**src/rtl/softmax_pkg.sv**
```systemverilog
// Shared constants and FSM state type for the softmax output packer.
package softmax_pkg;

  localparam int unsigned DATA_SIZE = 16;

  localparam logic [1:0] KEEP_BOTH = 2'b11;
  localparam logic [1:0] KEEP_LO   = 2'b01;

  typedef enum logic [1:0] {
    S_LO  = 2'd0,
    S_HI  = 2'd1,
    S_OUT = 2'd2
  } pack_state_t;

endpackage

```
**src/rtl/sync_fifo_16.sv**
```systemverilog
// Single-clock FIFO with combinational read of the head entry.
module sync_fifo_16 #(
  parameter int unsigned WIDTH = 17,
  parameter int unsigned DEPTH = 64
) (
  input  logic                     clk,
  input  logic                     rst,
  input  logic                     push,
  input  logic                     pop,
  input  logic [WIDTH-1:0]         wdata,
  output logic [WIDTH-1:0]         rdata,
  output logic                     empty,
  output logic                     full,
  output logic [$clog2(DEPTH):0]   count
);

  localparam int unsigned AW = $clog2(DEPTH);

  logic [WIDTH-1:0] mem [DEPTH];
  logic [AW-1:0]    wr_ptr;
  logic [AW-1:0]    rd_ptr;
  logic             do_push;
  logic             do_pop;

  // A push while full is dropped even if a pop frees a slot in the same cycle.
  assign do_push = push && !full;
  assign do_pop  = pop && !empty;

  assign empty = (count == '0);
  assign full  = (count == (AW+1)'(DEPTH));
  assign rdata = mem[rd_ptr];

  // Storage write; contents need no reset since count gates every read.
  always_ff @(posedge clk) begin
    if (do_push) mem[wr_ptr] <= wdata;
  end

  // Pointer and occupancy bookkeeping; pointers wrap naturally.
  always_ff @(posedge clk or posedge rst) begin
    if (rst) begin
      wr_ptr <= '0;
      rd_ptr <= '0;
      count  <= '0;
    end else begin
      if (do_push) wr_ptr <= wr_ptr + 1'b1;
      if (do_pop)  rd_ptr <= rd_ptr + 1'b1;
      case ({do_push, do_pop})
        2'b10:   count <= count + 1'b1;
        2'b01:   count <= count - 1'b1;
        default: count <= count;
      endcase
    end
  end

endmodule

```
**src/rtl/softmax_out_pack_16.sv**
```systemverilog
// Buffers softmax results and packs them two per 32-bit AXI4-Stream beat.
module softmax_out_pack_16
  import softmax_pkg::*;
#(
  parameter int unsigned data_size = DATA_SIZE,
  parameter int unsigned DEPTH     = 64
) (
  input  logic                   axi_clock_i,
  input  logic                   axi_reset_i,
  input  logic [data_size-1:0]   s_data_i,
  input  logic                   s_valid_i,
  input  logic                   s_last_i,
  output logic                   s_space_ok_o,
  output logic                   overflow_o,
  output logic [2*data_size-1:0] m_axis_data_o,
  output logic [1:0]             m_axis_keep_o,
  output logic                   m_axis_last_o,
  output logic                   m_axis_valid_o,
  input  logic                   m_axis_ready_i
);

  logic [data_size:0]       f_rdata;
  logic                     f_empty;
  logic                     f_full;
  logic [$clog2(DEPTH):0]   f_count;
  logic                     f_pop;
  logic                     pop_en;
  logic [data_size-1:0]     r_data;
  logic                     r_last;

  pack_state_t              state;
  logic [data_size-1:0]     lo_q;
  logic [2*data_size-1:0]   data_q;
  logic [1:0]               keep_q;
  logic                     last_q;
  logic                     valid_q;
  logic                     ovf_q;

  sync_fifo_16 #(
    .WIDTH (data_size + 1),
    .DEPTH (DEPTH)
  ) u_fifo (
    .clk   (axi_clock_i),
    .rst   (axi_reset_i),
    .push  (s_valid_i),
    .pop   (f_pop),
    .wdata ({s_last_i, s_data_i}),
    .rdata (f_rdata),
    .empty (f_empty),
    .full  (f_full),
    .count (f_count)
  );

  assign r_data = f_rdata[data_size-1:0];
  assign r_last = f_rdata[data_size];

  // In S_OUT the head entry is consumed only on the handshake cycle.
  assign pop_en = (state == S_LO) || (state == S_HI) ||
                  ((state == S_OUT) && m_axis_ready_i);
  assign f_pop  = pop_en && !f_empty;

  assign s_space_ok_o   = (f_count < ($clog2(DEPTH)+1)'(DEPTH));
  assign overflow_o     = ovf_q;
  assign m_axis_data_o  = data_q;
  assign m_axis_keep_o  = keep_q;
  assign m_axis_last_o  = last_q;
  assign m_axis_valid_o = valid_q;

  // Sticky drop flag: any result offered while the FIFO is full.
  always_ff @(posedge axi_clock_i or posedge axi_reset_i) begin
    if (axi_reset_i)              ovf_q <= 1'b0;
    else if (s_valid_i && f_full) ovf_q <= 1'b1;
  end

  // Packer FSM with registered beat; a handshake with data waiting
  // starts the next beat in the same cycle, exactly as from S_LO.
  always_ff @(posedge axi_clock_i or posedge axi_reset_i) begin
    if (axi_reset_i) begin
      state   <= S_LO;
      lo_q    <= '0;
      data_q  <= '0;
      keep_q  <= '0;
      last_q  <= 1'b0;
      valid_q <= 1'b0;
    end else begin
      case (state)
        S_LO: begin
          if (!f_empty) begin
            lo_q <= r_data;
            if (r_last) begin
              data_q  <= {{data_size{1'b0}}, r_data};
              keep_q  <= KEEP_LO;
              last_q  <= 1'b1;
              valid_q <= 1'b1;
              state   <= S_OUT;
            end else begin
              state <= S_HI;
            end
          end
        end
        S_HI: begin
          if (!f_empty) begin
            data_q  <= {r_data, lo_q};
            keep_q  <= KEEP_BOTH;
            last_q  <= r_last;
            valid_q <= 1'b1;
            state   <= S_OUT;
          end
        end
        S_OUT: begin
          if (m_axis_ready_i) begin
            if (f_empty) begin
              data_q  <= '0;
              keep_q  <= '0;
              last_q  <= 1'b0;
              valid_q <= 1'b0;
              state   <= S_LO;
            end else begin
              lo_q <= r_data;
              if (r_last) begin
                data_q  <= {{data_size{1'b0}}, r_data};
                keep_q  <= KEEP_LO;
                last_q  <= 1'b1;
                valid_q <= 1'b1;
                state   <= S_OUT;
              end else begin
                data_q  <= '0;
                keep_q  <= '0;
                last_q  <= 1'b0;
                valid_q <= 1'b0;
                state   <= S_HI;
              end
            end
          end
        end
        default: state <= S_LO;
      endcase
    end
  end

endmodule

```
**config.mk**
```make
export PLATFORM = asap7
export DESIGN_NAME = softmax_out_pack_16
export DESIGN_NICKNAME = d
export VERILOG_FILES = /design/src/rtl/softmax_pkg.sv /design/src/rtl/sync_fifo_16.sv /design/src/rtl/softmax_out_pack_16.sv
export SDC_FILE = /design/constraint.sdc
export NUM_CORES = 1
export LEC_CHECK = 0
export ABC_AREA = 1
export BUFFER_PORTS_ARGS = -buffer_cell BUFx4_ASAP7_75t_R
export CAP_MARGIN = 20
export CORE_ASPECT_RATIO = 1.4
export CORE_MARGIN = 2
export CORE_UTILIZATION = 45
export CORNER = TC
export CTS_BUF_LIST = BUFx8_ASAP7_75t_R
export DETAILED_ROUTE_END_ITERATION = 8
export GPL_TIMING_DRIVEN = 1
export MAX_ROUTING_LAYER = M5
export SLEW_MARGIN = 20
export SYNTH_ARGS = -nofsm -noshare
export SYNTH_HDL_FRONTEND = slang
export SYNTH_HIERARCHICAL = 1
export SYNTH_MINIMUM_KEEP_SIZE = 0
export SYNTH_SLANG_ARGS = --single-unit
export TNS_END_PERCENT = 30
```
**constraint.sdc**
```tcl
# times in ps, capacitances in fF
create_clock -name axi_clock_i -period 540 [get_ports axi_clock_i]
set_input_delay 108 -clock axi_clock_i [delete_from_list [all_inputs] [get_ports axi_clock_i]]
set_output_delay 108 -clock axi_clock_i [all_outputs]
set_load 5 [all_outputs]
```
**asap7_excerpts/config.mk**
```make
# Excerpt of asap7/config.mk
# The design's config.mk overrides what is set with ?=.
export DONT_USE_CELLS          = *x1p*_ASAP7* *xp*_ASAP7*
export DONT_USE_CELLS          += SDF* ICG*
export IO_PLACER_H             ?= M4
export IO_PLACER_V             ?= M5
export MIN_ROUTING_LAYER       ?= M2
export MIN_CLK_ROUTING_LAYER   ?= M4
export MAX_ROUTING_LAYER       ?= M7
```
**asap7_excerpts/tech.lef**
```lef
# Excerpt of asap7/lef/asap7_tech_1x_201209.lef
LAYER M1
  TYPE ROUTING ;
  DIRECTION VERTICAL ;
  PITCH 0.036 ;
  WIDTH 0.018 ;
END M1
LAYER M2
  TYPE ROUTING ;
  DIRECTION HORIZONTAL ;
  WIDTH 0.018 ;
  PITCH 0.045 0.036 ;
END M2
LAYER M3
  TYPE ROUTING ;
  DIRECTION VERTICAL ;
  PITCH 0.036 ;
  WIDTH 0.018 ;
END M3
LAYER M4
  TYPE ROUTING ;
  DIRECTION HORIZONTAL ;
  PITCH 0.048 ;
  WIDTH 0.024 ;
END M4
LAYER M5
  TYPE ROUTING ;
  DIRECTION VERTICAL ;
  PITCH 0.048 ;
  WIDTH 0.024 ;
END M5
LAYER M6
  TYPE ROUTING ;
  DIRECTION HORIZONTAL ;
  PITCH 0.064 ;
  WIDTH 0.032 ;
END M6
LAYER M7
  TYPE ROUTING ;
  DIRECTION VERTICAL ;
  PITCH 0.064 ;
  WIDTH 0.032 ;
  TYPE ROUTING ;
  DIRECTION VERTICAL ;
END M7
# Excerpt of asap7/lef/asap7sc7p5t_28_R_1x_220121a.lef
SITE asap7sc7p5t
  CLASS CORE ;
  SIZE 0.054 BY 0.270 ;
END asap7sc7p5t
```
**asap7_excerpts/setRC.tcl**
```tcl
# Excerpt of asap7/setRC.tcl
# Resistance in kohm and capacitance in fF, per um of wire. Final timing uses extracted values instead.
set_layer_rc -layer M2 -resistance 4.62311E-02 -capacitance 1.84542E-01
set_layer_rc -layer M3 -resistance 3.63251E-02 -capacitance 1.53955E-01
set_layer_rc -layer M4 -resistance 2.03083E-02 -capacitance 1.89434E-01
set_layer_rc -layer M5 -resistance 1.93005E-02 -capacitance 1.71593E-01
set_layer_rc -layer M6 -resistance 1.18619E-02 -capacitance 1.76146E-01
set_layer_rc -layer M7 -resistance 1.25311E-02 -capacitance 1.47030E-01
set_wire_rc -signal -resistance 3.23151E-02 -capacitance 1.73323E-01
set_wire_rc -clock -resistance 5.13971E-02 -capacitance 1.44549E-01
```
**asap7_excerpts/cells.lib**
```liberty
/* Parts of the Liberty data used for synthesis and timing (excerpt, values as in the source).
   Cells: for some kinds of gate, the type with the most instances after synthesis of run 1. Some
   cells of the worst setup path after layout of run 1 are included. Some of that path's arcs have
   their delay table, in full. Further tables are examples, with their first few index points only.
   Units and nominal conditions, the same in each file, are given once. Other cells, attributes and
   tables are omitted. */
/* asap7/lib/NLDM/asap7sc7p5t_AO_RVT_TT_nldm_211120.lib.gz */
library (asap7sc7p5t_AO_RVT_TT_nldm_211120) {
  delay_model : table_lookup;
  capacitive_load_unit (1,ff);
  leakage_power_unit : "1pW";
  time_unit : "1ps";
  voltage_unit : "1V";
  nom_temperature : 25;
  nom_voltage : 0.7;
  operating_conditions (PVT_0P7V_25C) {
    process : 1;
    temperature : 25;
    voltage : 0.7;
  }
  cell (AO21x1_ASAP7_75t_R) {
    area : 0.08748;
    leakage_power () {
      value : 121.333;
    }
    pin (Y) {
      direction : output;
      function : "(A1 * A2) + (B)";
      max_capacitance : 46.08;
    }
    pin (A1) {
      direction : input;
      capacitance : 0.556025;
    }
    pin (A2) {
      direction : input;
      capacitance : 0.57002;
    }
    pin (B) {
      direction : input;
      capacitance : 0.570737;
    }
  }
}
/* asap7/lib/NLDM/asap7sc7p5t_INVBUF_RVT_TT_nldm_220122.lib.gz */
library (asap7sc7p5t_INVBUF_RVT_TT_nldm_211120) {
  lu_table_template (delay_template_7x7_x1) {
    variable_1 : input_net_transition;
    variable_2 : total_output_net_capacitance;
  }
  cell (INVx1_ASAP7_75t_R) {
    area : 0.04374;
    pin (Y) {
      direction : output;
      function : "!A";
      max_capacitance : 46.08;
      timing () {
        related_pin : "A";
        timing_sense : negative_unate;
        timing_type : combinational;
        cell_fall (delay_template_7x7_x1) {
          index_1 ("5, 10, 20, 40, 80, 160, 320");
          index_2 ("0.72, 1.44, 2.88, 5.76, 11.52, 23.04, 46.08");
          values ( \
            "6.00518, 8.39622, 13.0781, 22.4237, 41.1426, 78.379, 153.031", \
            "7.71302, 10.1596, 14.8368, 24.1492, 42.761, 80.0613, 154.617", \
            "10.1061, 13.3743, 18.4017, 27.697, 46.399, 83.5346, 158.105", \
            "13.269, 17.8226, 24.5832, 35.049, 53.655, 90.7296, 165.181", \
            "17.3575, 23.7179, 33.1966, 47.1425, 68.0362, 105.158, 179.514", \
            "22.5185, 31.2389, 44.3655, 63.7283, 92.1292, 134.491, 208.906", \
            "28.6074, 40.4989, 58.5851, 85.3283, 124.678, 182.428, 267.697" \
          );
        }
      }
    }
    pin (A) {
      direction : input;
      capacitance : 0.619928;
    }
  }
}
/* asap7/lib/NLDM/asap7sc7p5t_OA_RVT_TT_nldm_211120.lib.gz */
library (asap7sc7p5t_OA_RVT_TT_nldm_211120) {
  power_lut_template (power_template_7x7_x1) {
    variable_1 : input_transition_time;
    variable_2 : total_output_net_capacitance;
  }
  cell (OA21x2_ASAP7_75t_R) {
    area : 0.10206;
    leakage_power () {
      value : 177.822;
    }
    pin (Y) {
      direction : output;
      function : "(A1 * B) + (A2 * B)";
      max_capacitance : 92.16;
      internal_power () {
        related_pin : "B";
        when : "(!A1 * A2)";
        rise_power (power_template_7x7_x1) {
          index_1 ("5, 10, 20");
          index_2 ("1.44, 2.88, 5.76");
          values ( \
            "0.171632, 0.179926, 0.188341", \
            "0.167973, 0.176017, 0.184647", \
            "0.163838, 0.167562, 0.176935" \
          );
        }
      }
    }
    pin (A1) {
      direction : input;
      capacitance : 0.554684;
    }
    pin (A2) {
      direction : input;
      capacitance : 0.584891;
    }
    pin (B) {
      direction : input;
      capacitance : 0.572654;
    }
  }
}
/* asap7/lib/NLDM/asap7sc7p5t_SEQ_RVT_TT_nldm_220123.lib */
library (asap7sc7p5t_SEQ_RVT_TT_nldm_220123) {
  power_lut_template (passive_power_template_7x1) {
    variable_1 : input_transition_time;
  }
  cell (DFFHQNx1_ASAP7_75t_R) {
    area : 0.2916;
    leakage_power () {
      value : 229.737;
    }
    pin (QN) {
      direction : output;
      function : "IQN";
      max_capacitance : 46.08;
    }
    pin (CLK) {
      direction : input;
      capacitance : 0.474736;
      internal_power () {
        when : "(!D * !QN)";
        fall_power (passive_power_template_7x1) {
          index_1 ("5, 10");
          values ( \
            "0.573837, 0.570405" \
          );
        }
      }
    }
    pin (D) {
      direction : input;
      capacitance : 0.558822;
    }
    ff (IQN,IQNN) {
      clocked_on : "CLK";
      next_state : "!D";
    }
  }
}
/* asap7/lib/NLDM/asap7sc7p5t_SIMPLE_RVT_TT_nldm_211120.lib.gz */
library (asap7sc7p5t_SIMPLE_RVT_TT_nldm_211120) {
  lu_table_template (delay_template_7x7_x1) {
    variable_1 : input_net_transition;
    variable_2 : total_output_net_capacitance;
  }
  cell (NAND2x1_ASAP7_75t_R) {
    area : 0.08748;
    leakage_power () {
      value : 91.2355;
    }
    pin (Y) {
      direction : output;
      function : "(!A) + (!B)";
      max_capacitance : 46.08;
    }
    pin (A) {
      direction : input;
      capacitance : 0.990183;
    }
    pin (B) {
      direction : input;
      capacitance : 0.990331;
    }
  }
  cell (OR3x1_ASAP7_75t_R) {
    area : 0.08748;
    pin (Y) {
      direction : output;
      function : "(A) + (B) + (C)";
      max_capacitance : 46.08;
      timing () {
        related_pin : "B";
        timing_sense : positive_unate;
        timing_type : combinational;
        cell_fall (delay_template_7x7_x1) {
          index_1 ("5, 10, 20, 40, 80, 160, 320");
          index_2 ("0.72, 1.44, 2.88, 5.76, 11.52, 23.04, 46.08");
          values ( \
            "27.4302, 31.0292, 36.947, 47.2419, 66.3424, 103.807, 178.462", \
            "28.5706, 32.1562, 38.094, 48.3869, 67.5059, 104.964, 179.622", \
            "30.9661, 34.5532, 40.4876, 50.7821, 69.9154, 107.366, 182.025", \
            "35.4464, 39.0772, 45.0603, 55.3883, 74.5117, 111.955, 186.613", \
            "42.1911, 46.0072, 52.2006, 62.8343, 82.1971, 119.682, 194.327", \
            "52.2049, 56.285, 62.7755, 73.5906, 93.0974, 131.046, 205.641", \
            "67.7803, 72.1708, 79.2073, 90.3937, 110.074, 147.822, 223.104" \
          );
        }
      }
    }
    pin (A) {
      direction : input;
      capacitance : 0.591509;
    }
    pin (B) {
      direction : input;
      capacitance : 0.553062;
    }
    pin (C) {
      direction : input;
      capacitance : 0.553348;
    }
  }
}
```
# Word level (Yosys, flattened, before mapping)

Memory sizes are Yosys's and may differ from the RTL's.
Index checks and enable logic that the tools add are counted.

Equality and inequality tests: 9
Magnitude comparators: 1
Mux-type cells: 35
$add $sub $neg: 4
Reductions and logical operators: 17

Operator list:

| cell                  | count |
|---|---|
| $mux W32              | 4 |
| $pmux W32 S3          | 1 |
| $mux W16              | 4 |
| $pmux W16 S2          | 1 |
| $mux W2               | 9 |
| $pmux W7 S2           | 1 |
| $add A6 B1 Y6 const B | 2 |
| $pmux W2 S3           | 2 |
| $mux W1               | 11 |
| $ne A2 B2 Y1 const B  | 4 |
| $add A7 B1 Y7 const B | 1 |
| $eq A7 B7 Y1 const B  | 1 |
| $logic_not A7 Y1      | 1 |
| $lt A7 B7 Y1 const B  | 1 |
| $sub A7 B1 Y7 const B | 1 |
| $pmux W1 S3           | 2 |
| $logic_and A1 B1 Y1   | 5 |
| $reduce_and A5 Y1     | 1 |
| $eq A2 B1 Y1 const B  | 2 |
| $eq A2 B2 Y1 const B  | 2 |
| $reduce_bool A2 Y1    | 2 |
| $reduce_and A3 Y1     | 1 |
| $reduce_bool A3 Y1    | 1 |
| $logic_not A1 Y1      | 2 |
| other kinds (3)       | 4 |

Output and inout port bits: 38
Input bits: 21
Logic and storage cells: 77
Memories kept: 1
Bits in registers: 74
Memory bits (writable): 1,088

Memory list:

| name       | words | bits a word | read ports | clocked after Yosys merged registers in | wr ports | RTL line           | text |
|---|---|---|---|---|---|---|---|
| u_fifo.mem | 64    | 17          | 1          | 0                                       | 1        | sync_fifo_16.sv:19 | `logic [WIDTH-1:0] mem [DEPTH];` |

# Depth between registers and ports, before layout

Gate-level depths: netlist of run 1.

Word-level depth: 7
Gate-level depth with buffers: 18
Depth with buffers taken out: 16

# Hierarchy

The synthesis of run 1 kept the hierarchy.

By module, submodules not included:

| module              | seq. area each (um^2) | cells an instance | area an instance (um^2) | times used |
|---|---|---|---|---|
| sync_fifo_16        | 324.463               | 5,729             | 759.633                 | 1 |
| softmax_out_pack_16 | 20.470                | 307               | 42.399                  | 1 |

# Worst setup path before layout of run 1

Ideal clock, no wire load.

Path kind: register -> register
Start point: register u_fifo.rd_ptr[0]
End point: register data_q[16], in the netlist m_axis_data_o[16]
Required time: 513.1 ps
Path slack: 48.2 ps
Arrival time: 464.9 ps
Setup time: 26.9 ps
Period minus slack after synthesis: 491.8 ps
Path buffers: 6
Cell stages (with the launch flop): 19
Cell sequence: DFFASRHQNx1 -> INVx1 -> BUFx2 -> BUFx2 -> BUFx2 -> AND2x2 -> OAI22x1 -> OAI21x1 -> OAI22x1 -> OAI21x1 -> OAI22x1 -> BUFx2 -> INVx1 -> NAND2x1 -> OAI21x1 -> BUFx3 -> NOR2x2 -> BUFx6f -> OAI21x1

Longest elaborated chain between the ends: 3
Elaborated cells on any way between the ends: 5
Classes of those cells: 1 x eq/ne; 2 x mux; 1 x reduce/logical; 1 x memory

RTL lines:

| item                        | RTL line                   | text |
|---|---|---|
| start: declaration          | sync_fifo_16.sv:21         | `logic [AW-1:0] rd_ptr;` |
| start signal: assignment    | sync_fifo_16.sv:46         | `if (do_pop) rd_ptr <= rd_ptr + 1'b1;` |
| $mem_v2 Z64 W17             | n/a                        |  |
| via f_rdata[16]             | softmax_out_pack_16.sv:22  | `logic [data_size:0] f_rdata;` |
| $ne A2 B2 Y1 (no line)      | n/a                        |  |
| $reduce_and A5 Y1 (no line) | n/a                        |  |
| end signal: assignment      | softmax_out_pack_16.sv:91  | `data_q <= {{data_size{1'b0}}, r_data};` |
| end signal: assignment      | softmax_out_pack_16.sv:103 | `data_q <= {r_data, lo_q};` |
| end signal: assignment      | softmax_out_pack_16.sv:121 | `data_q <= {{data_size{1'b0}}, r_data};` |
| end: declaration            | softmax_out_pack_16.sv:33  | `logic [2*data_size-1:0] data_q;` |

The timed path passes the listed nets, and every way through them passes these cells. The select of a mux whose other input is x is not followed.
A chain may end at the register's enable or synchronous reset.

# Worst setup path after layout of run 1

Start point: register u_fifo.rd_ptr[0]
End point: register data_q[31], in the netlist m_axis_data_o[31]

Longest elaborated chain between the ends: 3
Elaborated cells on any way between the ends: 5
Classes of those cells: 1 x eq/ne; 2 x mux; 1 x reduce/logical; 1 x memory

RTL lines:

| item            | RTL line                   | text |
|---|---|---|
| $mem_v2 Z64 W17 | n/a                        |  |
| via f_rdata[15] | softmax_out_pack_16.sv:22  |  |
| $mux W32        | softmax_out_pack_16.sv:102 | `if (!f_empty) begin` |
| $pmux W32 S3    | softmax_out_pack_16.sv:86  | `case (state)` |

The timed path passes the listed nets, and every way through them passes these cells. The select of a mux whose other input is x is not followed.

# Cells and area after synthesis of run 1, for the excerpt's cell types

Cells by type:

| cell type                     | count | area (um^2) |
|---|---|---|
| NAND2x1                       | 1,255 | 109.787 |
| AO21x1                        | 1,095 | 95.791 |
| OA21x2                        | 1,091 | 111.347 |
| DFFHQNx1                      | 1,088 | 317.261 |
| INVx1                         | 98    | 4.287 |
| OR3x1                         | 18    | 1.575 |
| types not in the excerpt (29) | 1,391 | 161.984 |
| all cells                     | 6,036 | 802.031 |

# Worst setup path after layout of run 1, arc by arc

With extracted wires. A load is pins plus wire; the timer also models wire resistance, so a delay can differ from the table's value at that load.

Path kind: register -> register
Launch clock arrival: 105.5 ps

Arc by arc:

| cell type   | pins      | transitions  | input wire delay (ps) | input transition (ps) | load (fF) | arc delay (ps) |
|---|---|---|---|---|---|---|
| DFFASRHQNx1 | CLK -> QN | rise -> fall | 0.0                   | 15.5                  | 4.82      | 79.7 |
| BUFx24      | A -> Y    | fall -> fall | 0.1                   | 53.2                  | 142.36    | 46.5 |
| BUFx6f      | A -> Y    | fall -> fall | 45.0                  | 158.6                 | 48.21     | 57.9 |
| AND2x2      | A -> Y    | fall -> fall | 43.8                  | 148.1                 | 1.28      | 53.5 |
| OAI22x1     | A2 -> Y   | fall -> rise | 0.1                   | 14.2                  | 1.31      | 15.4 |
| OAI21x1     | A2 -> Y   | rise -> fall | 0.1                   | 23.7                  | 0.61      | 11.3 |
| AO21x1      | B -> Y    | fall -> fall | 0.0                   | 22.6                  | 2.85      | 33.0 |
| OAI21x1     | B -> Y    | fall -> rise | 0.9                   | 26.7                  | 4.09      | 19.9 |
| OAI21x1     | A2 -> Y   | rise -> fall | 1.8                   | 47.0                  | 1.13      | 16.4 |
| OAI22x1     | A1 -> Y   | fall -> rise | 0.1                   | 32.2                  | 3.39      | 27.7 |
| INVx1       | A -> Y    | rise -> fall | 0.9                   | 42.1                  | 1.80      | 19.8 |
| OR3x1       | B -> Y    | fall -> fall | 0.1                   | 22.5                  | 1.50      | 35.3 |
| OAI21x1     | B -> Y    | fall -> rise | 0.1                   | 19.6                  | 0.66      | 9.8 |

Arrival time: 624.8 ps
Required time: 622.0 ps
Path slack: -2.8 ps

==> results of run 1 <==
## path summary, 6_finish.rpt
kind	startpoint	end	slack, ps	cells past startpoint
worst max register to register	u_fifo/rd_ptr[0]	m_axis_data_o[31]	-3	12
min in group asynchronous	axi_reset_i	overflow_o	35	2
worst max-delay path	u_fifo/rd_ptr[0]	m_axis_data_o[31]	-3	12
worst min-delay path	s_valid_i	overflow_o	33	2
max in group asynchronous	axi_reset_i	lo_q[15]	374	3
worst min register to register	m_axis_data_o[17]	m_axis_data_o[17]	57	1
## cell usage after synthesis (all sizes together)
| library cell | n | share of area |
|---|---|---|
| AND2 | 213 | 0.023 |
| AND3 | 88 | 0.0097 |
| AO21 | 1095 | 0.12 |
| AO22 | 2 | 0.00033 |
| AO31 | 20 | 0.0058 |
| AOI21 | 48 | 0.0070 |
| BUF | 577 | 0.061 |
| DFFASRHQN | 73 | 0.035 |
| DFFHQN | 1088 | 0.40 |
| FA | 1 | 0.00025 |
| INV | 103 | 0.0057 |
| NAND2 | 1292 | 0.14 |
| NAND3 | 4 | 0.00080 |
| NOR2 | 21 | 0.0025 |
| OA21 | 1091 | 0.14 |
| OA22 | 11 | 0.0020 |
| OA221 | 5 | 0.0015 |
| OAI21 | 170 | 0.025 |
| OAI22 | 95 | 0.017 |
| OR3 | 18 | 0.0020 |
| TIEHI | 2 | 0.00011 |
| XNOR2 | 1 | 0.00020 |
| XOR2 | 18 | 0.0036 |
## sequential cells by signal, indices dropped and copies added, names as in the netlist
| register | flops |
|---|---|
| u_fifo/wr_ptr | 6 |
| overflow_o | 1 |
| m_axis_keep_o | 2 |
| m_axis_data_o | 32 |
| state | 2 |
| u_fifo/mem | 1088 |
| u_fifo/count | 7 |
| m_axis_last_o | 1 |
| lo_q | 16 |
| u_fifo/rd_ptr | 6 |
## per-layer routing
layer | wire (µm) | share of wire | global-route usage | vias to the layer above
M7 | 0 | 0 | - | -
M4 | 1282 | 0.066 | 0.01834 | 242
M6 | 0 | 0 | - | 0
M5 | 327 | 0.017 | 0.01618 | 0
M3 | 9746 | 0.50 | 0.2239 | 2267
M1 | - | - | - | 19930
M2 | 7988 | 0.41 | 0.2505 | 30550
## area by class of cell
class / instances / area (µm²)
clock inverter: 76 / 3.747
inverter: 103 / 4.811
tap: 461 / 13.44
clock buffer: 161 / 28.17
fill: 8805 / 941.6
sequential: 1161 / 344.9
multi-input combinational: 4193 / 403.4
timing repair buffer: 217 / 24.67
tie: 73 / 3.193
## kinds of logic after synthesis
| kind of cell | share of synthesized area |
|---|---|
| AND/OR/NAND/NOR | 0.1820 |
| other | 0.0001091 |
| XOR/XNOR | 0.003818 |
| adder cells (fa/ha/maj) | 0.0002545 |
| AO/OA/AOI/OAI | 0.3168 |
| flip-flops | 0.4301 |
| buffers and inverters | 0.06690 |
## cell usage in the layout (no fill, tap or decap), drive strengths merged, types with 88 or more instances in the layout
master / count
AND2: 213
OAI22: 95
DFFHQN: 1088
NAND2: 1292
AND3: 88
INV: 179
AO21: 1095
OAI21: 170
OA21: 1091
BUF: 378
## where the power goes
group / leakage [nW] / total (W) / switching, W / internal (W)
clock network: 41.1 / 0.00195 / 0.000915 / 0.00103
logic: 448 / 0.00637 / 0.00318 / 0.00319
registers: 250 / 0.00517 / 0.000705 / 0.00446
total: 739 / 0.0135 / 0.00480 / 0.00869
## critical path: stages (launching register included)
cell and delay (ps):
DFFASRHQNx1 80, BUFx24 47, BUFx6f 58, AND2x2 54
OAI22x1 15, OAI21x1 11, AO21x1 33, OAI21x1 20
OAI21x1 16, OAI22x1 28, INVx1 20, OR3x1 35
OAI21x1 10
## stage by stage
step | total power (W) | TNS [ps] | utilization
floorplan | 0.01079 | 0 | -
global placement | 0.01158 | 0 | 0.4488
detailed placement | 0.01160 | 0 | 0.4488
CTS | 0.01350 | 0 | 0.4669
global route | 0.01392 | 0 | 0.4674
finish | 0.01349 | -2.806 | 0.4674
==> impl_summary.txt, run 1 <==
----------------------------------------------------
[Status]
  Result of the run ... complete, but fails checks
  Violated checks ... negative setup slack

[Power and ir drop]
  Pwr dens ... roughly 16000 nW/µm²
  Leak pwr ... around 740 nW
  Worst vdd ir ... a little over 0.007 V

[Global route]
  Via count of the first global-routing pass ... approximately 47000
  Total GRT Usage ... 0.1370
  Pin count of the biggest net entering global routing ... 168
  Global-route wire length before repair ... between 20000 and 30000 µm
  Leftover overflow at the end of global routing ... 0

[Detailed routing]
  First-iteration detailed-routing DRC count ... approximately 830
  DRT Wirelength ... around 19000 µm
  ANT nets after route ... 0
  Residual DRC ... 0
  Average detailed-routed wire length per instance ... about 3 µm
  First-pass iteration count of the detailed router ... 4
  Via count ... 52980
  Vias per inst ... 8.221

[STA]
  Period minus WS final ... between 500 and 600 ps
  Count of endpoints failing hold in the final timing report ... 0
  Achievable frequency ... between 1500 and 2000 MHz
  Tightest hold margin ... approximately 33 ps
  Fin Clk Skew ... roughly 7.6 ps
  Max-slew violations ... 0
  Final Setup Violations ... 1
  Unrepaired setup endpoints after global routing ... false
  Max_slew headroom ... 0.2749
  Worst Setup Slack, final ... -2.806 ps
  Actual slew at the worst max-slew pin ... approximately 230 ps
  Final cycle utilization of the critical path ... 1.005

[Hold path]
  Kind of path behind the tightest hold check ... input pin to flip-flop

[Clocking]
  Clk sinks ... around 1200
  CTS Root Cell ... BUFx8
  TritonCTS Buffers ... 135
  H-tree levels ... 4
  CTS tree ... built
  CTS-repair resized insts ... 0
  Clock transition at the register clock pins on the worst setup and hold paths after CTS ... between 15 and 20 ps
  Clock tree buffer depth ... 3
  Hold buffers post-CTS ... 0
  Clock insertion delay at the later pin of the skew report ... approximately 110 ps
  Number of buffers added for setup after CTS ... 0

[Placed design]
  Dpl cell area ... around 800 µm²
  Routability cong. ... approximately 0.63
  Inst Count DP ... about 6200
  Buffers on Ports ... slightly below 60
  HPWL Detailed ... approximately 11000 µm
  Pre-CTS setup slack ... between 40 and 50 ps

[Synth]
  Mapped Avg Cell Area ... 0.1329 µm²
  Mapped Cells ... roughly 6000
  Synthesized cell area ... roughly 800 µm²
  Register area share after synthesis ... 0.4301
  Total of flip-flops plus latches after synthesis ... roughly 1200
  Warnings, synthesis ... 33
  Count of different cell masters after synthesis ... 35

[Critical path]
  Kind of start point of the critical path ... flip-flop
  Arr. time, crit path ... around 620 ps
  Worst setup EP type ... flip-flop
  Worst Path Class, Setup ... flip-flop to flip-flop
  Critical Path RT ... 622 ps
  Highest fanout seen on the critical path ... around 170

[Finish]
  Number of diodes added for antenna fixing ... 0
  Final design area excluding fillers ... a little over 800 µm²
  Cell Count, Final, Fillers Out ... ~6400
  Post-layout net count ... just under 6000
  Fraction of final layout cells with drive strength greater than 1 ... 0.3016
  Layout overhead on the synthesized area ... 3.029%

[Floorplanning]
  I/O Pins ... 59
  Die extent in x ... slightly below 40 µm
  Number of standard-cell rows in the floorplan ... between 150 and 200
  Floorplan die height ... 53.95 µm
  Starting Density ... 0.4537
  Die footprint ... 2141 µm²
  Core Area ... between 1500 and 2000 µm²

[Job]
  Max-cap check violation count ... 0

----------------------------------------------------
No activity file was read; power rests on OpenSTA's default activity.
==> inputs of run 2 (changes only) <==
Settings changed: CORE_UTILIZATION 45 to 35.
==> impl_summary.txt, run 2 (synthesis results as in run 1) <==
----------------------------------------------------
[Status]
  Result of the run ... finished, final reports clean (was complete, but fails checks)

[Detailed routing]
  Vias per inst ... 8.117 (was 8.221)
  Via count ... 52780 (was 52980)
  DRT Wirelength ... 19950 µm (was 19340 µm)
  Residual DRC ... 0 (unchanged)
  Average detailed-routed wire length per instance ... 3.067 µm (was 3.001 µm)
  First-iteration detailed-routing DRC count ... 852 (was 832)
  ANT nets after route ... 0 (unchanged)
  First-pass iteration count of the detailed router ... 4 (unchanged)

[Finish]
  Final design area excluding fillers ... 828.9 µm² (was 826.3 µm²)
  Post-layout net count ... 5915 (was 5906)
  Fraction of final layout cells with drive strength greater than 1 ... 0.3038 (was 0.3016)
  Number of diodes added for antenna fixing ... 0 (unchanged)
  Register Area ... 344.9 µm² (unchanged)
  Multi-input gate area ... 403.4 µm² (unchanged)
  Layout overhead on the synthesized area ... 3.350% (was 3.029%)
  Highest-count cells in the layout ignoring fill and taps ... NAND2x1, AO21x1, OA21x2 (unchanged)
  Count of filler cells inserted in the layout ... 10370 (was 8805)
  Most frequent standard cell in the layout excluding fill and tap cells ... NAND2x1 (unchanged)
  Max reg flops ... 1088 (unchanged)
  Most flops, register ... u_fifo/mem (unchanged)
  Cell Count, Final, Fillers Out ... 6503 (was 6445)

[Placed design]
  Inst Count DP ... 6273 (was 6205)
  Dpl cell area ... 796.0 µm² (was 793.4 µm²)
  Routability cong. ... 0.6128 (was 0.6312)
  HPWL Detailed ... 12100 µm (was 11370 µm)
  Buffers on Ports ... 58 (unchanged)

[Critical path]
  Reg2Reg Launch Point ... u_fifo/rd_ptr[1] (was u_fifo/rd_ptr[0])
  Arr. time, crit path ... 625 ps (about the same)
  Kind of start point of the critical path ... flip-flop (unchanged)
  Setup slack on the worst flop-to-flop path ... 24 ps (was -3 ps)
  Cell count of the worst reg-to-reg path ... 14 (was 12)
  Worst setup EP type ... flip-flop (unchanged)
  Worst Path Class, Setup ... flip-flop to flip-flop (unchanged)
  Worst reg2reg endpoint ... m_axis_data_o[4] (was m_axis_data_o[31])
  Highest fanout seen on the critical path ... 46 (was 167)
  Critical Path RT ... 648 ps (was 622 ps)

[Floorplanning]
  Number of standard-cell rows in the floorplan ... 209 (was 184)
  Core Area ... 2279 µm² (was 1768 µm²)
  Die footprint ... 2696 µm² (was 2141 µm²)
  Starting Density ... 0.3519 (was 0.4537)
  Die extent in x ... 44.46 µm (was 39.68 µm)
  Floorplan die height ... 60.64 µm (was 53.95 µm)
  I/O Pins ... 59 (unchanged)

[STA]
  Count of endpoints failing hold in the final timing report ... 0 (unchanged)
  Fin Clk Skew ... 7.707 ps (was 7.650 ps)
  Period minus WS final ... 516.3 ps (was 542.8 ps)
  Achievable frequency ... 1937 MHz (was 1842 MHz)
  Post-route setup TNS ... 0 ps (was -2.806 ps)
  Final cycle utilization of the critical path ... 0.9562 (was 1.005)
  Max-slew violations ... 0 (unchanged)
  Actual slew at the worst max-slew pin ... 236.8 ps (was 232.0 ps)
  Max_slew headroom ... 0.2599 (was 0.2749)
  Unrepaired setup endpoints after global routing ... false (unchanged)
  Final Setup Violations ... 0 (was 1)

[Global route]
  Pin count of the biggest net entering global routing ... 93 (was 168)
  Leftover overflow at the end of global routing ... 0 (unchanged)
  Via count of the first global-routing pass ... 47510 (was 46570)
  Total GRT Usage ... 0.1122 (was 0.1370)
  Global-route wire length before repair ... 29200 µm (was 28350 µm)

[Power and ir drop]
  Pwr dens ... 16410 nW/µm² (was 16320 nW/µm²)
  Leak pwr ... 740.5 nW (was 739.0 nW)
  Worst vdd ir ... 0.008534 V (was 0.007087 V)
  Final Power ... 0.01360 W (was 0.01349 W)

[Hold path]
  Kind of path behind the tightest hold check ... input pin to flip-flop (unchanged)
  End of the worst hold path ... overflow_o (unchanged)
  Start point of the worst hold path ... s_valid_i (unchanged)
  Worst Hold Depth ... 2 (unchanged)

[Job]
  Max-cap check violation count ... 0 (unchanged)

[Clocking]
  CTS tree ... built (unchanged)
  Clock insertion delay at the later pin of the skew report ... 119 ps (was 108 ps)
  Number of buffers added for setup after CTS ... 0 (unchanged)
  Hold buffers post-CTS ... 0 (unchanged)
  TritonCTS Buffers ... 140 (was 135)
  H-tree levels ... 4 (unchanged)
  Clock tree buffer depth ... 4 (was 3)
  Clk sinks ... 1161 (unchanged)
  CTS Root Cell ... BUFx8 (unchanged)
  CTS-repair resized insts ... 0 (unchanged)
  Clock transition at the register clock pins on the worst setup and hold paths after CTS ... 16 ps (about the same)

----------------------------------------------------
-- run 2: cell types whose count changed in the layout (fill, tap and decap cells not counted), sizes merged --
cell,previous run,this run
BUF,378,391
INV,179,162
-- run 2: power breakdown --
| part | leakage (nW) | internal (W) | switching [W] | total [W] |
|---|---|---|---|---|
| Combinational | 448 | 0.00320 | 0.00325 | 0.00645 |
| Sequential | 250 | 0.00446 | 0.000700 | 0.00516 |
| Clock | 42.5 | 0.00108 | 0.000912 | 0.00200 |
| Total | 741 | 0.00875 | 0.00486 | 0.0136 |
-- run 2: how the worst max path moves through the flow --
stage	from	endpoint	slack, ps
finish	u_fifo/rd_ptr[1]	m_axis_data_o[4]	24
detailed placement	u_fifo/rd_ptr[0]	m_axis_data_o[4]	44
global route	u_fifo/rd_ptr[1]	m_axis_data_o[0]	15
floorplan	u_fifo/rd_ptr[0]	m_axis_data_o[16]	48
CTS	u_fifo/rd_ptr[0]	m_axis_data_o[4]	40
global placement	u_fifo/rd_ptr[0]	m_axis_data_o[6]	47
-- run 2: routing by layer --
layer  vias up  GRT usage  wire length (µm)
M5           0    0.01436               409
M4         266    0.01372              1291
M2       30270     0.1892              7575
M1       19930          -                 -
M6           0          -                 0
M3        2319     0.1963             10670
M7           -          -                 0
-- run 2: final cells by class --
cell class,count,area share
clock inverters,59,0.003412
well taps,523,0.01840
repair buffers,221,0.02990
inverters,103,0.005805
tie cells,73,0.003852
clock buffers,170,0.03588
flip-flops and latches,1161,0.4161
multi-input cells,4193,0.4866
-- run 2: worst max-delay path, cell delays in order, from the launching register on --
cell,delay [ps]
DFFASRHQNx1,75
BUFx10,46
BUFx6f,48
AO21x1,31
AO21x1,22
AND3x1,17
OAI22x1,20
OAI21x1,16
OAI22x1,44
INVx1,25
NAND2x1,17
OAI21x1,19
BUFx3,43
OAI21x1,28
OAI21x1,16
-- run 2: per-stage QoR --
stage	hold WS (ps)	utilization	worst slack, ps
after global routing	9.153	0.3637	14.68
after global placement	56.92	0.3492	47.15
after floorplan	54.76	-	48.15
after CTS	3.807	0.3635	39.95
final	22.40	0.3637	23.66
after detailed placement	57.29	0.3492	44.28
==> inputs of run 3 (changes only) <==
--- a/config.mk
+++ b/config.mk
@@ -10,3 +10,2 @@
 export CAP_MARGIN = 20
-export CORE_ASPECT_RATIO = 1.4
 export CORE_MARGIN = 2
--- a/constraint.sdc
+++ b/constraint.sdc
@@ -4,2 +4,2 @@
 set_output_delay 108 -clock axi_clock_i [all_outputs]
-set_load 5 [all_outputs]
+set_load 10 [all_outputs]
==> impl_summary.txt, run 3 (synthesis results as in run 1) <==
----------------------------------------------------
[Status]
  Result of the run ... finished, final reports clean (unchanged)

[Floorplanning]
  I/O Pins ... 59 (unchanged)
  Starting Density ... 0.3532 (was 0.3519)
  Die extent in x ... 51.87 µm (was 44.46 µm)
  Number of standard-cell rows in the floorplan ... 176 (was 209)
  Core Area ... 2271 µm² (was 2279 µm²)
  Die footprint ... 2690 µm² (was 2696 µm²)
  Floorplan die height ... 51.87 µm (was 60.64 µm)

[Global route]
  Leftover overflow at the end of global routing ... 0 (unchanged)
  Total GRT Usage ... 0.1111 (was 0.1122)
  Via count of the first global-routing pass ... 46810 (was 47510)
  Global-route wire length before repair ... 28770 µm (was 29200 µm)
  Pin count of the biggest net entering global routing ... 75 (was 93)

[Critical path]
  Kind of start point of the critical path ... flip-flop (unchanged)
  Highest fanout seen on the critical path ... 30 (was 46)
  Critical Path RT ... 624 ps (was 648 ps)
  Worst Path Class, Setup ... flip-flop to flip-flop (unchanged)
  Arr. time, crit path ... 592 ps (was 625 ps)
  Worst setup EP type ... flip-flop (unchanged)

[Detailed routing]
  Vias per inst ... 8.248 (was 8.117)
  DRT Wirelength ... 19650 µm (was 19950 µm)
  Residual DRC ... 0 (unchanged)
  Average detailed-routed wire length per instance ... 3.050 µm (was 3.067 µm)
  First-pass iteration count of the detailed router ... 6 (was 4)
  First-iteration detailed-routing DRC count ... 884 (was 852)
  ANT nets after route ... 0 (unchanged)
  Via count ... 53150 (was 52780)

[Clocking]
  CTS tree ... built (unchanged)
  CTS Root Cell ... BUFx8 (unchanged)
  Clock insertion delay at the later pin of the skew report ... 109 ps (was 119 ps)
  Clock tree buffer depth ... 3 (was 4)
  CTS-repair resized insts ... 0 (unchanged)
  Hold buffers post-CTS ... 1 (was 0)
  Number of buffers added for setup after CTS ... 0 (unchanged)
  H-tree levels ... 4 (unchanged)
  TritonCTS Buffers ... 146 (was 140)
  Clk sinks ... 1161 (unchanged)
  Clock transition at the register clock pins on the worst setup and hold paths after CTS ... 15 ps (was 16 ps)

[Placed design]
  Routability cong. ... 0.6165 (was 0.6128)
  Inst Count DP ... 6186 (was 6273)
  HPWL Detailed ... 11470 µm (was 12100 µm)
  Buffers on Ports ... 58 (unchanged)

[STA]
  Final Setup Violations ... 0 (unchanged)
  Actual slew at the worst max-slew pin ... 230.1 ps (was 236.8 ps)
  Fin Clk Skew ... 8.998 ps (was 7.707 ps)
  Max-slew violations ... 0 (unchanged)
  Achievable frequency ... 1968 MHz (was 1937 MHz)
  Count of endpoints failing hold in the final timing report ... 0 (unchanged)
  Period minus WS final ... 508.1 ps (was 516.3 ps)
  Unrepaired setup endpoints after global routing ... false (unchanged)
  Final cycle utilization of the critical path ... 0.9409 (was 0.9562)
  Max_slew headroom ... 0.2811 (was 0.2599)
  Post-route setup TNS ... 0 ps (unchanged)

[Finish]
  Most frequent standard cell in the layout excluding fill and tap cells ... NAND2x1 (unchanged)
  Max reg flops ... 1088 (unchanged)
  Multi-input gate area ... 403.4 µm² (unchanged)
  Highest-count cells in the layout ignoring fill and taps ... NAND2x1, AO21x1, OA21x2 (unchanged)
  Core utilization of the finished layout ... 0.3650 (was 0.3637)
  Cell Count, Final, Fillers Out ... 6443 (was 6503)
  Count of filler cells inserted in the layout ... 10300 (was 10370)
  Most flops, register ... u_fifo/mem (unchanged)
  Register Area ... 344.9 µm² (unchanged)
  Fraction of final layout cells with drive strength greater than 1 ... 0.3061 (was 0.3038)
  Number of diodes added for antenna fixing ... 0 (unchanged)
  Post-layout net count ... 5919 (was 5915)
  Layout overhead on the synthesized area ... 3.338% (was 3.350%)

[Power and ir drop]
  Leak pwr ... 740.9 nW (was 740.5 nW)
  Pwr dens ... 16630 nW/µm² (was 16410 nW/µm²)
  Worst vdd ir ... 0.005376 V (was 0.008534 V)

[Job]
  Max-cap check violation count ... 0 (unchanged)

[Hold path]
  Kind of path behind the tightest hold check ... input pin to flip-flop (unchanged)

----------------------------------------------------
-- run 3: cell types whose count changed in the layout (fill, tap and decap cells not counted), moves of 2 or more --
cell     previous run  this run
BUFx16f             1         3
BUFx3              93       107
BUFx6f             63        44
BUFx8             170       183
INVx1             138       140
INVx2              14        12
INVx3               6        14
INVx4               4         6
-- run 3: final timing paths --
| check | cells after the start | to | slack (ps) | from |
|---|---|---|---|---|
| max in group asynchronous | 4 | lo_q[11] | 395 | axi_reset_i |
| worst min-delay path | 2 | overflow_o | 31 | s_valid_i |
| min in group asynchronous | 3 | overflow_o | 32 | axi_reset_i |
| worst max-delay path | 13 | m_axis_data_o[22] | 32 | u_fifo/rd_ptr[0] |
| worst min register to register | 1 | m_axis_data_o[18] | 56 | m_axis_data_o[18] |
| worst max register to register | 13 | m_axis_data_o[22] | 32 | u_fifo/rd_ptr[0] |
-- run 3: cell type report --
cell class / instances / share of cell area
Multi-Input combinational cell: 4193 / 0.4867
Tie cell: 73 / 0.003853
Inverter: 103 / 0.005805
Sequential cell: 1161 / 0.4162
Clock buffer: 183 / 0.03863
Clock inverter: 70 / 0.004433
Timing Repair Buffer: 219 / 0.02890
Tap cell: 441 / 0.01552
-- run 3: layer usage --
layer | routed length, µm | vias up | global-route usage
M1 | - | 19960 | -
M2 | 8638 | 30380 | 0.2179
M3 | 9104 | 2519 | 0.1654
M4 | 1544 | 288 | 0.01954
M5 | 364 | 0 | 0.01326
M6 | 0 | 0 | -
M7 | 0 | - | -
-- run 3: critical path, stage by stage, from the launching register on --
cell	delay, ps
DFFASRHQNx1	72
INVx4	34
BUFx6f	46
BUFx3	45
AO21x1	37
AO21x1	26
AO21x1	24
AO21x1	27
AOI21x1	21
OAI21x1	27
OAI21x1	21
INVx1	17
OR3x1	34
OAI21x1	10
-- run 3: power breakdown --
part | internal [W] | switching (W) | total (W)
Combinational | 0.00320 | 0.00331 | 0.00651
Sequential | 0.00447 | 0.000694 | 0.00516
Clock | 0.00117 | 0.000946 | 0.00211
Total | 0.00883 | 0.00495 | 0.0138
-- run 3: through the flow --
stage / setup WS, ps / area [µm²] / hold slack, ps / power [W]
after floorplan: 48.15 / 805.1 / 54.76 / 0.01086
after global placement: 49.65 / 792.1 / 56.85 / 0.01169
after detailed placement: 46.16 / 792.1 / 56.99 / 0.01171
after CTS: 45.04 / 827.8 / 15.62 / 0.01378
after global routing: 22.64 / 828.8 / 18.09 / 0.01422
final: 31.91 / 828.8 / 31.27 / 0.01378
